## config.mk

```make
export PLATFORM = ihp-sg13g2
export DESIGN_NAME = mc_control_fsm
export DESIGN_NICKNAME = d
export VERILOG_FILES = /design/src/rtl/cpu_pkg.sv /design/src/rtl/mc_control_fsm_mem_wait_timer.sv /design/src/rtl/mc_control_fsm.sv
export SDC_FILE = /design/constraint.sdc
export NUM_CORES = 1
export LEC_CHECK = 0
export BUFFER_PORTS_ARGS = -buffer_cell sg13g2_buf_2
export CAP_MARGIN = 0
export CORE_ASPECT_RATIO = 0.8
export CORE_MARGIN = 24
export CORE_UTILIZATION = 55
export CTS_CLUSTER_DIAMETER = 100
export DETAILED_ROUTE_END_ITERATION = 8
export PLACE_DENSITY = 0.8
export SLEW_MARGIN = 10
export SYNTH_ARGS = -nofsm -noshare
export SYNTH_HDL_FRONTEND = slang
export SYNTH_SLANG_ARGS = --single-unit
```

## constraint.sdc

```tcl
create_clock -name clk -period 3.1 [get_ports clk]
set_input_delay 0.31 -clock clk [delete_from_list [all_inputs] [get_ports clk]]
set_output_delay 0.31 -clock clk [all_outputs]
set_load 0.02 [all_outputs]
```

## src/rtl/cpu_pkg.sv

```systemverilog
// -----------------------------------------------------------------------------
// cpu_pkg
// Shared definitions for the multi-cycle MIPS main controller:
//   - state_t        : controller state encoding
//   - OP_*           : instruction[31:26] opcodes understood by the controller
//   - ALUOP_*        : 2-bit alu_op codes consumed by the ALU control decoder
//   - ALUSRCB_*      : alu_src_b mux selects
//   - PCSRC_*        : pc_source mux selects
//   - ctrl_t         : bundle of every controller output, used for defaults
//   - is_wait_state  : true in states that wait on mem_ready
// -----------------------------------------------------------------------------
package cpu_pkg;

    typedef enum logic [3:0] {
        S_FETCH    = 4'd0,
        S_DECODE   = 4'd1,
        S_MEM_ADDR = 4'd2,
        S_MEM_RD   = 4'd3,
        S_MEM_WB   = 4'd4,
        S_MEM_WR   = 4'd5,
        S_EXECUTE  = 4'd6,
        S_ALU_WB   = 4'd7,
        S_BRANCH   = 4'd8,
        S_JUMP     = 4'd9,
        S_ADDI_EX  = 4'd10,
        S_ORI_EX   = 4'd11,
        S_IMM_WB   = 4'd12
    } state_t;

    localparam logic [5:0] OP_RTYPE = 6'b000000;
    localparam logic [5:0] OP_LW    = 6'b100011;
    localparam logic [5:0] OP_SW    = 6'b101011;
    localparam logic [5:0] OP_BEQ   = 6'b000100;
    localparam logic [5:0] OP_J     = 6'b000010;
    localparam logic [5:0] OP_ADDI  = 6'b001000;
    localparam logic [5:0] OP_ORI   = 6'b001101;

    localparam logic [1:0] ALUOP_RTYPE = 2'b00;
    localparam logic [1:0] ALUOP_SUB   = 2'b01;
    localparam logic [1:0] ALUOP_ORI   = 2'b10;
    localparam logic [1:0] ALUOP_ADD   = 2'b11;

    localparam logic [1:0] ALUSRCB_B       = 2'b00;
    localparam logic [1:0] ALUSRCB_FOUR    = 2'b01;
    localparam logic [1:0] ALUSRCB_IMM     = 2'b10;
    localparam logic [1:0] ALUSRCB_IMM_SH2 = 2'b11;

    localparam logic [1:0] PCSRC_ALU    = 2'b00;
    localparam logic [1:0] PCSRC_ALUOUT = 2'b01;
    localparam logic [1:0] PCSRC_JUMP   = 2'b10;

    typedef struct packed {
        logic       pc_write;
        logic       pc_write_cond;
        logic       i_or_d;
        logic       mem_read;
        logic       mem_write;
        logic       ir_write;
        logic       mem_to_reg;
        logic       reg_dst;
        logic       reg_write;
        logic       alu_src_a;
        logic [1:0] alu_src_b;
        logic [1:0] alu_op;
        logic [1:0] pc_source;
        logic       illegal_op;
        logic       mem_timeout;
    } ctrl_t;

    localparam int    CTRL_W    = 18;
    localparam ctrl_t CTRL_IDLE = ctrl_t'({CTRL_W{1'b0}});

    function automatic logic is_wait_state(input state_t s);
        return (s == S_FETCH) || (s == S_MEM_RD) || (s == S_MEM_WR);
    endfunction

endpackage

```

## src/rtl/mc_control_fsm_mem_wait_timer.sv

```systemverilog
// -----------------------------------------------------------------------------
// mem_wait_timer
// Counts cycles spent waiting on memory. expired_o is high once the count has
// reached WAIT_LIMIT-1; the count then holds until cleared.
//   clk       in  system clock
//   rst_n     in  asynchronous active-low reset
//   clr_i     in  clear count to zero (has priority over en_i)
//   en_i      in  count one more wait cycle
//   expired_o out count == WAIT_LIMIT-1
// -----------------------------------------------------------------------------
module mem_wait_timer #(
    parameter int WAIT_LIMIT = 8
) (
    input  logic clk,
    input  logic rst_n,
    input  logic clr_i,
    input  logic en_i,
    output logic expired_o
);

    localparam int CW = (WAIT_LIMIT > 2) ? $clog2(WAIT_LIMIT) : 1;
    localparam logic [CW-1:0] LAST = CW'(WAIT_LIMIT - 1);

    logic [CW-1:0] count_q;
    logic [CW-1:0] count_d;

    assign expired_o = (count_q == LAST);

    // Next count: clear wins, otherwise increment and saturate at LAST.
    always_comb begin
        count_d = count_q;
        if (clr_i) begin
            count_d = {CW{1'b0}};
        end else if (en_i && !expired_o) begin
            count_d = count_q + CW'(1);
        end else begin
            count_d = count_q;
        end
    end

    // Wait count register.
    always_ff @(posedge clk or negedge rst_n) begin
        if (!rst_n) begin
            count_q <= {CW{1'b0}};
        end else begin
            count_q <= count_d;
        end
    end

endmodule

```

## src/rtl/mc_control_fsm.sv

```systemverilog
// -----------------------------------------------------------------------------
// mc_control_fsm
// Multi-cycle MIPS main controller. Sequences fetch/decode/execute/memory/
// writeback and drives all datapath enables and mux selects.
//   clk, rst_n        clock, asynchronous active-low reset
//   opcode            instruction[31:26] from the instruction register
//   zero              ALU zero flag (consumed by the PC write logic via
//                     pc_write_cond; not used for sequencing)
//   mem_ready         memory completed the current access this cycle
//   pc_write .. pc_source  datapath enables and mux selects
//   illegal_op        one-cycle pulse on an unsupported opcode (in DECODE)
//   mem_timeout       one-cycle pulse when a memory wait expires
//   instr_count       retired-instruction counter, wraps
// All control outputs are forced low while rst_n is low.
// -----------------------------------------------------------------------------
module mc_control_fsm
    import cpu_pkg::*;
#(
    parameter int WAIT_LIMIT = 8,
    parameter int CNT_W      = 32
) (
    input  logic             clk,
    input  logic             rst_n,
    input  logic [5:0]       opcode,
    input  logic             zero,
    input  logic             mem_ready,
    output logic             pc_write,
    output logic             pc_write_cond,
    output logic             i_or_d,
    output logic             mem_read,
    output logic             mem_write,
    output logic             ir_write,
    output logic             mem_to_reg,
    output logic             reg_dst,
    output logic             reg_write,
    output logic             alu_src_a,
    output logic [1:0]       alu_src_b,
    output logic [1:0]       alu_op,
    output logic [1:0]       pc_source,
    output logic             illegal_op,
    output logic             mem_timeout,
    output logic [CNT_W-1:0] instr_count
);

    state_t           state_q;
    state_t           state_d;
    ctrl_t            ctrl_s;
    ctrl_t            ctrl_out_s;
    logic             retire_s;
    logic             waiting_s;
    logic             expired_s;
    logic             timeout_s;
    logic             wait_clr_s;
    logic [CNT_W-1:0] instr_count_q;

    // zero only qualifies the PC load outside this block.
    logic unused_zero_s;
    assign unused_zero_s = zero;

    assign waiting_s  = is_wait_state(state_q) && !mem_ready;
    assign timeout_s  = waiting_s && expired_s;
    // A timeout in FETCH stays in FETCH, so it must clear the count explicitly.
    assign wait_clr_s = (state_d != state_q) || timeout_s;

    mem_wait_timer #(
        .WAIT_LIMIT (WAIT_LIMIT)
    ) u_wait_timer (
        .clk       (clk),
        .rst_n     (rst_n),
        .clr_i     (wait_clr_s),
        .en_i      (waiting_s),
        .expired_o (expired_s)
    );

    // Next-state and Moore output decode; a memory timeout overrides everything.
    always_comb begin
        state_d  = state_q;
        ctrl_s   = CTRL_IDLE;
        retire_s = 1'b0;
        case (state_q)
            S_FETCH: begin
                ctrl_s.mem_read  = 1'b1;
                ctrl_s.i_or_d    = 1'b0;
                ctrl_s.alu_src_a = 1'b0;
                ctrl_s.alu_src_b = ALUSRCB_FOUR;
                ctrl_s.alu_op    = ALUOP_ADD;
                ctrl_s.pc_source = PCSRC_ALU;
                if (mem_ready) begin
                    ctrl_s.ir_write = 1'b1;
                    ctrl_s.pc_write = 1'b1;
                    state_d         = S_DECODE;
                end else begin
                    state_d = S_FETCH;
                end
            end
            S_DECODE: begin
                // Branch target is computed speculatively into ALU out.
                ctrl_s.alu_src_a = 1'b0;
                ctrl_s.alu_src_b = ALUSRCB_IMM_SH2;
                ctrl_s.alu_op    = ALUOP_ADD;
                case (opcode)
                    OP_LW, OP_SW: state_d = S_MEM_ADDR;
                    OP_RTYPE:     state_d = S_EXECUTE;
                    OP_BEQ:       state_d = S_BRANCH;
                    OP_J:         state_d = S_JUMP;
                    OP_ADDI:      state_d = S_ADDI_EX;
                    OP_ORI:       state_d = S_ORI_EX;
                    default: begin
                        ctrl_s.illegal_op = 1'b1;
                        state_d           = S_FETCH;
                    end
                endcase
            end
            S_MEM_ADDR: begin
                ctrl_s.alu_src_a = 1'b1;
                ctrl_s.alu_src_b = ALUSRCB_IMM;
                ctrl_s.alu_op    = ALUOP_ADD;
                if (opcode == OP_LW) begin
                    state_d = S_MEM_RD;
                end else if (opcode == OP_SW) begin
                    state_d = S_MEM_WR;
                end else begin
                    state_d = S_FETCH;
                end
            end
            S_MEM_RD: begin
                ctrl_s.mem_read = 1'b1;
                ctrl_s.i_or_d   = 1'b1;
                if (mem_ready) begin
                    state_d = S_MEM_WB;
                end else begin
                    state_d = S_MEM_RD;
                end
            end
            S_MEM_WB: begin
                ctrl_s.reg_write  = 1'b1;
                ctrl_s.mem_to_reg = 1'b1;
                ctrl_s.reg_dst    = 1'b0;
                retire_s          = 1'b1;
                state_d           = S_FETCH;
            end
            S_MEM_WR: begin
                ctrl_s.mem_write = 1'b1;
                ctrl_s.i_or_d    = 1'b1;
                if (mem_ready) begin
                    retire_s = 1'b1;
                    state_d  = S_FETCH;
                end else begin
                    state_d = S_MEM_WR;
                end
            end
            S_EXECUTE: begin
                ctrl_s.alu_src_a = 1'b1;
                ctrl_s.alu_src_b = ALUSRCB_B;
                ctrl_s.alu_op    = ALUOP_RTYPE;
                state_d          = S_ALU_WB;
            end
            S_ALU_WB: begin
                ctrl_s.reg_write  = 1'b1;
                ctrl_s.reg_dst    = 1'b1;
                ctrl_s.mem_to_reg = 1'b0;
                retire_s          = 1'b1;
                state_d           = S_FETCH;
            end
            S_BRANCH: begin
                ctrl_s.alu_src_a     = 1'b1;
                ctrl_s.alu_src_b     = ALUSRCB_B;
                ctrl_s.alu_op        = ALUOP_SUB;
                ctrl_s.pc_write_cond = 1'b1;
                ctrl_s.pc_source     = PCSRC_ALUOUT;
                retire_s             = 1'b1;
                state_d              = S_FETCH;
            end
            S_JUMP: begin
                ctrl_s.pc_write  = 1'b1;
                ctrl_s.pc_source = PCSRC_JUMP;
                retire_s         = 1'b1;
                state_d          = S_FETCH;
            end
            S_ADDI_EX: begin
                ctrl_s.alu_src_a = 1'b1;
                ctrl_s.alu_src_b = ALUSRCB_IMM;
                ctrl_s.alu_op    = ALUOP_ADD;
                state_d          = S_IMM_WB;
            end
            S_ORI_EX: begin
                ctrl_s.alu_src_a = 1'b1;
                ctrl_s.alu_src_b = ALUSRCB_IMM;
                ctrl_s.alu_op    = ALUOP_ORI;
                state_d          = S_IMM_WB;
            end
            S_IMM_WB: begin
                ctrl_s.reg_write  = 1'b1;
                ctrl_s.reg_dst    = 1'b0;
                ctrl_s.mem_to_reg = 1'b0;
                retire_s          = 1'b1;
                state_d           = S_FETCH;
            end
            default: begin
                state_d = S_FETCH;
            end
        endcase

        // mem_ready has priority: timeout_s is only set when mem_ready is low.
        if (timeout_s) begin
            ctrl_s             = CTRL_IDLE;
            ctrl_s.mem_timeout = 1'b1;
            retire_s           = 1'b0;
            state_d            = S_FETCH;
        end else begin
            ctrl_s.mem_timeout = 1'b0;
        end
    end

    // State register.
    always_ff @(posedge clk or negedge rst_n) begin
        if (!rst_n) begin
            state_q <= S_FETCH;
        end else begin
            state_q <= state_d;
        end
    end

    // Retired-instruction counter, wraps naturally.
    always_ff @(posedge clk or negedge rst_n) begin
        if (!rst_n) begin
            instr_count_q <= {CNT_W{1'b0}};
        end else if (retire_s) begin
            instr_count_q <= instr_count_q + CNT_W'(1);
        end else begin
            instr_count_q <= instr_count_q;
        end
    end

    // Reset masks every control output so nothing fires while rst_n is low.
    assign ctrl_out_s = rst_n ? ctrl_s : CTRL_IDLE;

    assign pc_write      = ctrl_out_s.pc_write;
    assign pc_write_cond = ctrl_out_s.pc_write_cond;
    assign i_or_d        = ctrl_out_s.i_or_d;
    assign mem_read      = ctrl_out_s.mem_read;
    assign mem_write     = ctrl_out_s.mem_write;
    assign ir_write      = ctrl_out_s.ir_write;
    assign mem_to_reg    = ctrl_out_s.mem_to_reg;
    assign reg_dst       = ctrl_out_s.reg_dst;
    assign reg_write     = ctrl_out_s.reg_write;
    assign alu_src_a     = ctrl_out_s.alu_src_a;
    assign alu_src_b     = ctrl_out_s.alu_src_b;
    assign alu_op        = ctrl_out_s.alu_op;
    assign pc_source     = ctrl_out_s.pc_source;
    assign illegal_op    = ctrl_out_s.illegal_op;
    assign mem_timeout   = ctrl_out_s.mem_timeout;
    assign instr_count   = instr_count_q;

endmodule

```

; ---- After elaboration in Yosys (flattened, before gate mapping)
; Index checks and enable logic that the tools add are counted.
[totals]
register_bits = 39
latch_bits = 0
mem_bits_rw = 0
mem_bits_ro = 0
input_bits = 10
output_inout_bits = 50
word_cells = 70
memories = 0
[classes]
add_sub_neg = 2
multipliers = 0
div_mod_pow = 0
order_cmp = 0
n_eq_ne = 20
shift = 0
n_mux = 27
bitwise_logic = 0
reduce_logical = 18
[ops]
columns = op, n
row1 = "adder 32 x 1 -> 32 bit, second input constant", 1
row2 = case mux 5 bit (6 select lines), 1
row3 = case mux 4 bit (7 select lines), 1
row4 = case mux 4 bit (6 select lines), 1
row5 = "equality test 4 bit, second input constant", 5
row6 = 2-to-1 mux 18 bit, 1
row7 = 2-to-1 mux 3 bit, 6
row8 = 2-to-1 mux 17 bit, 1
row9 = "equality test 4 x 3 -> 1 bit, second input constant", 4
row10 = "equality test 6 x 4 -> 1 bit, second input constant", 2
row11 = "equality test 6 bit, second input constant", 2
row12 = 2-to-1 mux 1 bit, 11
row13 = OR reduction 2 bit, 5
row14 = case mux 3 bit (3 select lines), 1
row15 = "equality test 4 x 2 -> 1 bit, second input constant", 2
row16 = OR reduction 7 bit, 1
row17 = "equality test 6 x 2 -> 1 bit, second input constant", 1
row18 = "equality test 6 x 3 -> 1 bit, second input constant", 1
row19 = zero test 6 bit, 1
row20 = OR reduction 5 bit, 1
row21 = "equality test 4 x 1 -> 1 bit, second input constant", 1
row22 = zero test 4 bit, 1
row23 = 2-to-1 mux 4 bit, 1
row24 = inequality test 4 bit, 1
row25 = 8 further kinds, 14

; ---- Logic depth before layout (Yosys ltp)
; Gate-level depths: netlist of run 1.
[logic_depth]
depth_word = 9
ltp_mapped = 8
mapped_depth_nobuf = 6

; ---- Cells and area by module
; A second synthesis of run 1 with hierarchy kept.
[hier_totals]
cells_unflattened = 257
hier_area_um2 = 4163.9
[by_module_without_submodules]
columns = mod, instances, cells_each, area_per_inst_um2, seq_area_each_um2
row1 = mc_control_fsm, 1, 242, 3899.0, 1763.6
row2 = mem_wait_timer, 1, 15, 264.9, 147.0

; ---- Least setup slack after synthesis of run 1
; No wires, ideal clock.
[synth_path]
kind = register to output
start = register state_q[1]
end = output port alu_src_b[0]
arrival_time_ns = 1.009
required_time_ns = 2.790
slack_ns = 1.781
stages_incl_launch_ff = 6
path_buffers = 1
path_cell_list = dfrbpq_1 > inv_1 > mux2_1 > and2_1 > buf_1 > nor4_1
[synth_via]
elab_chain_cells = 7
elab_cells_between_ends = 17
cone_classes = eq/ne: 8 / mux: 3 / reduce/logical: 6
[synth_rtl]
columns = item, line_no
row1 = "start, declared", mc_control_fsm.sv:45  ; state_t state_q;
row2 = "start signal, assigned", mc_control_fsm.sv:220  ; state_q <= state_d;
row3 = branches (longest 5 deep; another with case mux 5 bit (6 select lines)), --
row4 = 2-to-1 mux 17 bit (*), mc_control_fsm.sv:205  ; if (timeout_s) begin
row5 = 2-to-1 mux 18 bit (*), mc_control_fsm.sv:236  ; assign ctrl_out_s = rst_n ? ctrl_s : CTRL_IDLE;
row6 = "end, declared", mc_control_fsm.sv:37  ; output logic [1:0] alu_src_b,
; Every way passes the cells marked *.

; ---- Final worst setup path of run 1
; Ends and elaborated chain as after synthesis.

==> results of run 1 <==
[layout by cell type (no fill, tap or decap), types with 2 or more instances in the layout]
cell,netlist,layout
a21o_1,2,2
a21oi_1,13,13
a22oi_1,6,6
and2_1,13,13
and3_1,5,5
and4_1,7,7
buf_1,5,18
buf_2,5,58
buf_4,2,9
dfrbpq_1,39,39
inv_1,10,11
nand2_1,20,20
nand2b_1,5,5
nand3_1,14,14
nand3b_1,4,4
nand4_1,22,22
nor2_1,21,21
nor2b_1,8,8
nor3_1,14,14
nor4_1,3,3
o21ai_1,7,7
or2_1,3,3
xnor2_1,26,26
xor2_1,11,11
[area by class of cell]
cell class                      instances  share of cell area
Clock buffer                            9              0.0262
Clock inverter                          1             0.00109
Inverter                               10              0.0109
Multi-Input combinational cell        212               0.448
Sequential cell                        39               0.383
Timing Repair Buffer                   76               0.132
[flip-flops by register name, summed over array words and instances, names as in the netlist]
register and flops:
u_wait_timer.count_q 3, instr_count 32, state_q 4
[stage by stage]
step / hold slack, ns / cell area (µm²) / setup slack (ns) / util / std cells
global placement: 0.269 / 4860 / 1.43 / 0.650 / 337
finish: 0.278 / 4990 / 1.34 / 0.668 / 347
CTS: 0.272 / 4990 / 1.34 / 0.668 / 347
detailed placement: 0.272 / 4860 / 1.39 / 0.650 / 337
floorplan: 0.320 / 4330 / 1.78 / - / 274
global route: 0.266 / 4990 / 1.22 / 0.668 / 347
[metal layers]
metal | vias to the layer above | GRT usage | share of wire
Metal5 | - | 0 | 0
Metal4 | 0 | 0.00425 | 0.037
Metal3 | 55 | 0.0979 | 0.42
Metal2 | 945 | 0.160 | 0.54
Metal1 | 1136 | - | -
[Yosys cell counts, drive strengths merged]
master / count / area (µm²)
a21o: 2 / 25.4
a21oi: 14 / 132
a221oi: 1 / 14.5
a22oi: 6 / 65.1
and2: 14 / 129
and3: 5 / 63.5
and4: 7 / 102
buf: 13 / 134
dfrbpq: 39 / 1910
inv: 10 / 54.4
mux2: 1 / 18.1
nand2: 20 / 145
nand2b: 5 / 45.4
nand3: 14 / 127
nand3b: 4 / 50.8
nand4: 22 / 240
nor2: 21 / 152
nor2b: 9 / 85.3
nor3: 15 / 143
nor4: 4 / 54.4
o21ai: 7 / 63.5
or2: 3 / 27.2
or4: 1 / 14.5
xnor2: 26 / 377
xor2: 11 / 160
[final timing paths]
| kind | cells past startpoint | end | start | slack [ns] |
|---|---|---|---|---|
| worst max register to register | 8 | instr_count[19]$_DFFE_PN0P_ | state_q[1]$_DFF_PN0_ | 1.37 |
| min in group clk | 1 | instr_count[31]$_DFFE_PN0P_ | instr_count[31]$_DFFE_PN0P_ | 0.28 |
| worst min-delay path | 1 | state_q[2]$_DFF_PN0_ | rst_n | 0.28 |
| max in group asynchronous | 4 | instr_count[6]$_DFFE_PN0P_ | rst_n | 2.12 |
| worst min register to register | 1 | instr_count[31]$_DFFE_PN0P_ | instr_count[31]$_DFFE_PN0P_ | 0.28 |
| worst max-delay path | 6 | alu_src_b[0] | state_q[1]$_DFF_PN0_ | 1.34 |
[power breakdown]
group / switching, mW / internal [mW]
Sequential: 0.0253 / 0.723
Combinational: 0.0953 / 0.0682
Clock: 0.105 / 0.107
Total: 0.226 / 0.898
[cell families (layout without fill, tap and decap cells)]
family	Yosys count	count (layout)
AOI/OAI and AO/OA	30	30
and+or+nand+nor	144	144
DFF	39	39
muxes	1	1
buffers and inverters	23	96
xor gates and xnor gates	37	37
==> results.json, run 1 <==
{
  "postCtsSetupBuffers": 0,
  "cp_top_family": "buffers and inverters",
  "regArea_um2": 1910,
  "cts-root-buf": "buf_4",
  "fillers": 387,
  "tightest_slew_ns": 0.340,
  "die-area_um2": 18800,
  "fin_crit_ns": 1.76,
  "hold_viol": 0,
  "rsz0062_at_grt": "no",
  "synth_cell_types": 33,
  "totalWireLength_mm": 8.43,
  "drt-pass1-iter-count": 4,
  "fin_nets": 358,
  "h-tree-depth": 3,
  "drv_fanout": 0,
  "hold_buffers": 0,
  "cts.sinks": 39,
  "syn_inst": 274,
  "groute.usage.overall": 0.0635,
  "clkLatencyLatePin_ns": 0.22,
  "ir_drop_mv": 2.72,
  "ys_ff_latch": 39,
  "final_max_slew_viol_count": 0,
  "maxCapViolations": 0,
  "synth_fp_nets": 284,
  "required_ns": 2.79,
  "slowest_delay_ns": 0.24,
  "fmax_mhz": 569,
  "first_global_vias": 2146,
  "antenna_found_initial": 0,
  "critPathSlowestCell": "dfrbpq_1",
  "gp_congestion": 0.507,
  "status": "finished, final reports clean",
  "grt-ovfl-total": 0,
  "cts_resized": 0,
  "synth_simple_gate_area_share": 0.318,
  "p_per_area_nw_per_um2": 225,
  "drc": 0,
  "end_kind": "output pin",
  "dp_hpwl_mm": 6.82,
  "ys.warnings.count": 1,
  "startpoint_type": "flip-flop",
  "wl_metal3_mm": 3.54,
  "critPathBufInv": 3,
  "finalCritPeriodShare": 0.567,
  "p_leak_nw": 179,
  "grt_max_degree": 9,
  "antenna_left": 0,
  "synth_seq_area_share": 0.441,
  "via_per_inst": 6.16,
  "wl_metal4_um": 315,
  "vias": 2136,
  "synth_mux_area_frac": 0.00419,
  "top_level_ports": 60,
  "synth_compound_area_frac": 0.0694,
  "synth-xor-area-share": 0.124,
  "cts_tree": "built",
  "worstPathArrival_ns": 1.45,
  "multi_input_area_um2": 2240,
  "n_antenna_cell": 0,
  "fin_skew_ns": 0.00362,
  "avgSynthCellArea_um2": 15.8,
  "start_util": 0.580,
  "grt_pass1_wl_mm": 13.4,
  "die_width_um": 147,
  "cts_buffer_depth": 2,
  "numCtsBuffers": 9,
  "path_clk_slew_ns": 0.04,
  "taps": 0,
  "final-setup-viol-count": 0,
  "wl_metal2_mm": 4.57,
  "synthToLayoutAreaGrowth_pct": 15.2,
  "netlist_area_um2": 4330,
  "rows": 20,
  "cp_max_fo": 8,
  "power_mw": 1.12,
  "chipHeight_um": 127,
  "worstSetupPathType": "flip-flop to output pin",
  "wire_per_inst_um": 24.3,
  "finalSetupTns_ns": 0,
  "drtIter0Drc": 223,
  "synth_comb_area_leader": "simple AND/OR/NAND/NOR gates",
  "coreArea_um2": 7480,
  "place.port_buffers": 58,
  "crit_chain": "inv_1 -> mux2_1 -> and2_1 -> buf_1 -> nor4_1 -> buf_2",
  "timing.slew.headroom": 0.864,
  "layout-drive-gt1-share": 0.207,
  "hp-class": "primary input to asynchronous set/reset pin"
}
Note: power is estimated with default switching activity, not from simulation.
==> run 2: changes to the inputs <==
--- a/config.mk
+++ b/config.mk
@@ -9,10 +9,10 @@
 export CAP_MARGIN = 0
 export CORE_ASPECT_RATIO = 0.8
 export CORE_MARGIN = 24
-export CORE_UTILIZATION = 55
+export CORE_UTILIZATION = 50
 export CTS_CLUSTER_DIAMETER = 100
 export DETAILED_ROUTE_END_ITERATION = 8
-export PLACE_DENSITY = 0.8
+export PLACE_DENSITY = 0.76
 export SLEW_MARGIN = 10
 export SYNTH_ARGS = -nofsm -noshare
 export SYNTH_HDL_FRONTEND = slang
==> constraint.sdc (replaced) <==
create_clock -name clk -period 1.6 [get_ports clk]
set_input_delay 0.16 -clock clk [delete_from_list [all_inputs] [get_ports clk]]
set_output_delay 0.16 -clock clk [all_outputs]
set_load 0.02 [all_outputs]
==> run 2 against run 1 <==
Against the previous run: global-route usage decreased by 0.23 points; largest cell class unchanged; wire length grew 4.2%; final cell count increased by 2.0%.
==> results.json, run 2 (same netlist as run 1, synthesis figures left out) <==
{
  "die_width_um": 152,
  "via_per_inst": 6.12,
  "drtIter0Drc": 132,
  "final-setup-viol-count": 0,
  "grt_max_degree": 9,
  "vias": 2165,
  "p_per_area_nw_per_um2": 433,
  "first_global_vias": 2216,
  "place.port_buffers": 58,
  "startpoint_type": "flip-flop",
  "die-area_um2": 20000,
  "wl_metal3_mm": 3.67,
  "hold_viol": 0,
  "final_max_slew_viol_count": 0,
  "ir_drop_mv": 4.13,
  "place_inst": 344,
  "final_cell_mix": "64 x buf_2, 39 x dfrbpq_1, 26 x xnor2_1, 22 x nand4_1",
  "multi_input_area_um2": 2250,
  "status": "finished, final reports clean",
  "fin_crit_ns": 1.51,
  "dp_hpwl_mm": 7.04,
  "grt-ovfl-total": 0,
  "slowest_delay_ns": 0.25,
  "largest_register_ffs": 32,
  "comb_power_share": 0.150,
  "path_common_cell": "buf_2",
  "power_mw": 2.19,
  "crit_chain": "buf_2 -> xnor2_1 -> mux2_1 -> and2_2 -> buf_1 -> inv_1 -> nor2_1 -> buf_2",
  "finalCritPeriodShare": 0.946,
  "rsz0062_at_grt": "yes",
  "hp-class": "primary input to asynchronous set/reset pin",
  "cts_buffer_depth": 2,
  "cts_tree": "built",
  "final_util": 0.616,
  "pwr-share-clk": 0.191,
  "antenna_found_initial": 0,
  "maxCapViolations": 0,
  "numCtsBuffers": 9,
  "n_antenna_cell": 0,
  "cts.sinks": 39,
  "chipHeight_um": 131,
  "cp_max_fo": 8,
  "antenna_left": 0,
  "wl_metal4_um": 184,
  "drv_fanout": 0,
  "critPathSlowestCell": "dfrbpq_1",
  "worstPathArrival_ns": 1.35,
  "p_int_mw": 1.74,
  "synthToLayoutAreaGrowth_pct": 17.0,
  "power_frac_seq": 0.659,
  "fillers": 450,
  "fin_skew_ns": 0.00709,
  "end_kind": "output pin",
  "grt_pass1_wl_mm": 14.0,
  "p_leak_nw": 220,
  "stdcell_count": 354,
  "wire_per_inst_um": 24.8,
  "worstSetupPathType": "flip-flop to output pin",
  "wl_metal2_mm": 4.93,
  "power_switching_mw": 0.450,
  "final_common_cell": "buf_2",
  "finalSetupTns_ns": 0,
  "totalWireLength_mm": 8.78,
  "taps": 0,
  "drc": 0,
  "coreArea_um2": 8230,
  "h-tree-depth": 3,
  "switching_share": 0.205,
  "cp_top_family": "buffers and inverters",
  "path_clk_slew_ns": 0.05,
  "top_level_ports": 60,
  "regArea_um2": 1910,
  "timing.slew.headroom": 0.878,
  "fmax_mhz": 661,
  "gp_congestion": 0.512,
  "critPathBufInv": 4,
  "cts-root-buf": "buf_4",
  "drt-pass1-iter-count": 4,
  "fin_nets": 365,
  "tightest_slew_ns": 0.307,
  "rows": 21,
  "required_ns": 1.44,
  "clkLatencyLatePin_ns": 0.23,
  "groute.usage.overall": 0.0612,
  "start_util": 0.527,
  "layout-drive-gt1-share": 0.234
}
[run 2: changes by cell type in the layout (fill, tap and decap cells not counted), sizes merged]
cell,before,now
buf,85,92
[run 2: path summary, 6_finish.rpt]
path                                                   from                                 to  slack, ns  cells past startpoint
worst max-delay path                   state_q[0]$_DFF_PN0_                        mem_timeout       0.09                      8
min in group clk                                  opcode[4]               state_q[3]$_DFF_PN0_       0.23                      4
worst min register to register  instr_count[31]$_DFFE_PN0P_        instr_count[31]$_DFFE_PN0P_       0.28                      1
max in group asynchronous                             rst_n         instr_count[6]$_DFFE_PN0P_       0.98                      3
worst min-delay path                                  rst_n               state_q[0]$_DFF_PN0_       0.19                      1
worst max register to register         state_q[0]$_DFF_PN0_  u_wait_timer.count_q[2]$_DFF_PN0_       0.12                      6
[run 2: area by class of cell]
cell class                      instances  area share
Sequential cell                        39       0.377
Clock inverter                          1     0.00107
Multi-Input combinational cell        212       0.444
Clock buffer                            9      0.0258
Timing Repair Buffer                   83       0.142
Inverter                               10      0.0111
[run 2: metal layers]
layer | share of wire | track usage | up-vias
Metal5 | 0 | 0 | -
Metal2 | 0.56 | 0.163 | 975
Metal3 | 0.42 | 0.0904 | 40
Metal4 | 0.021 | 0 | 0
Metal1 | - | - | 1150
[run 2: through the flow]
step	instance area [µm²]	hold WS, ns	setup slack, ns
CTS	5050	0.175	0.0399
floorplan	4330	0.257	0.291
global route	5070	0.168	-0.00920
detailed placement	4920	0.272	0.123
finish	5070	0.189	0.0870
global placement	4920	0.270	0.177
[run 2: power by group through the flow]
stage | Combinational [mW] | Sequential (mW) | Clock, mW
5_1_grt | 0.366 | 1.46 | 0.467
6_report | 0.329 | 1.45 | 0.419
2_1_floorplan | 0.180 | 1.48 | 0
3_5_place_dp | 0.325 | 1.46 | 0
3_3_place_gp | 0.317 | 1.46 | 0
4_1_cts | 0.328 | 1.45 | 0.428
[run 2: what timing repair did]
action,4_1_cts,5_1_grt
endpoints found under the setup margin,1,10
setup buffers,0,0
hold buffers,0,0
resized for setup,1,6
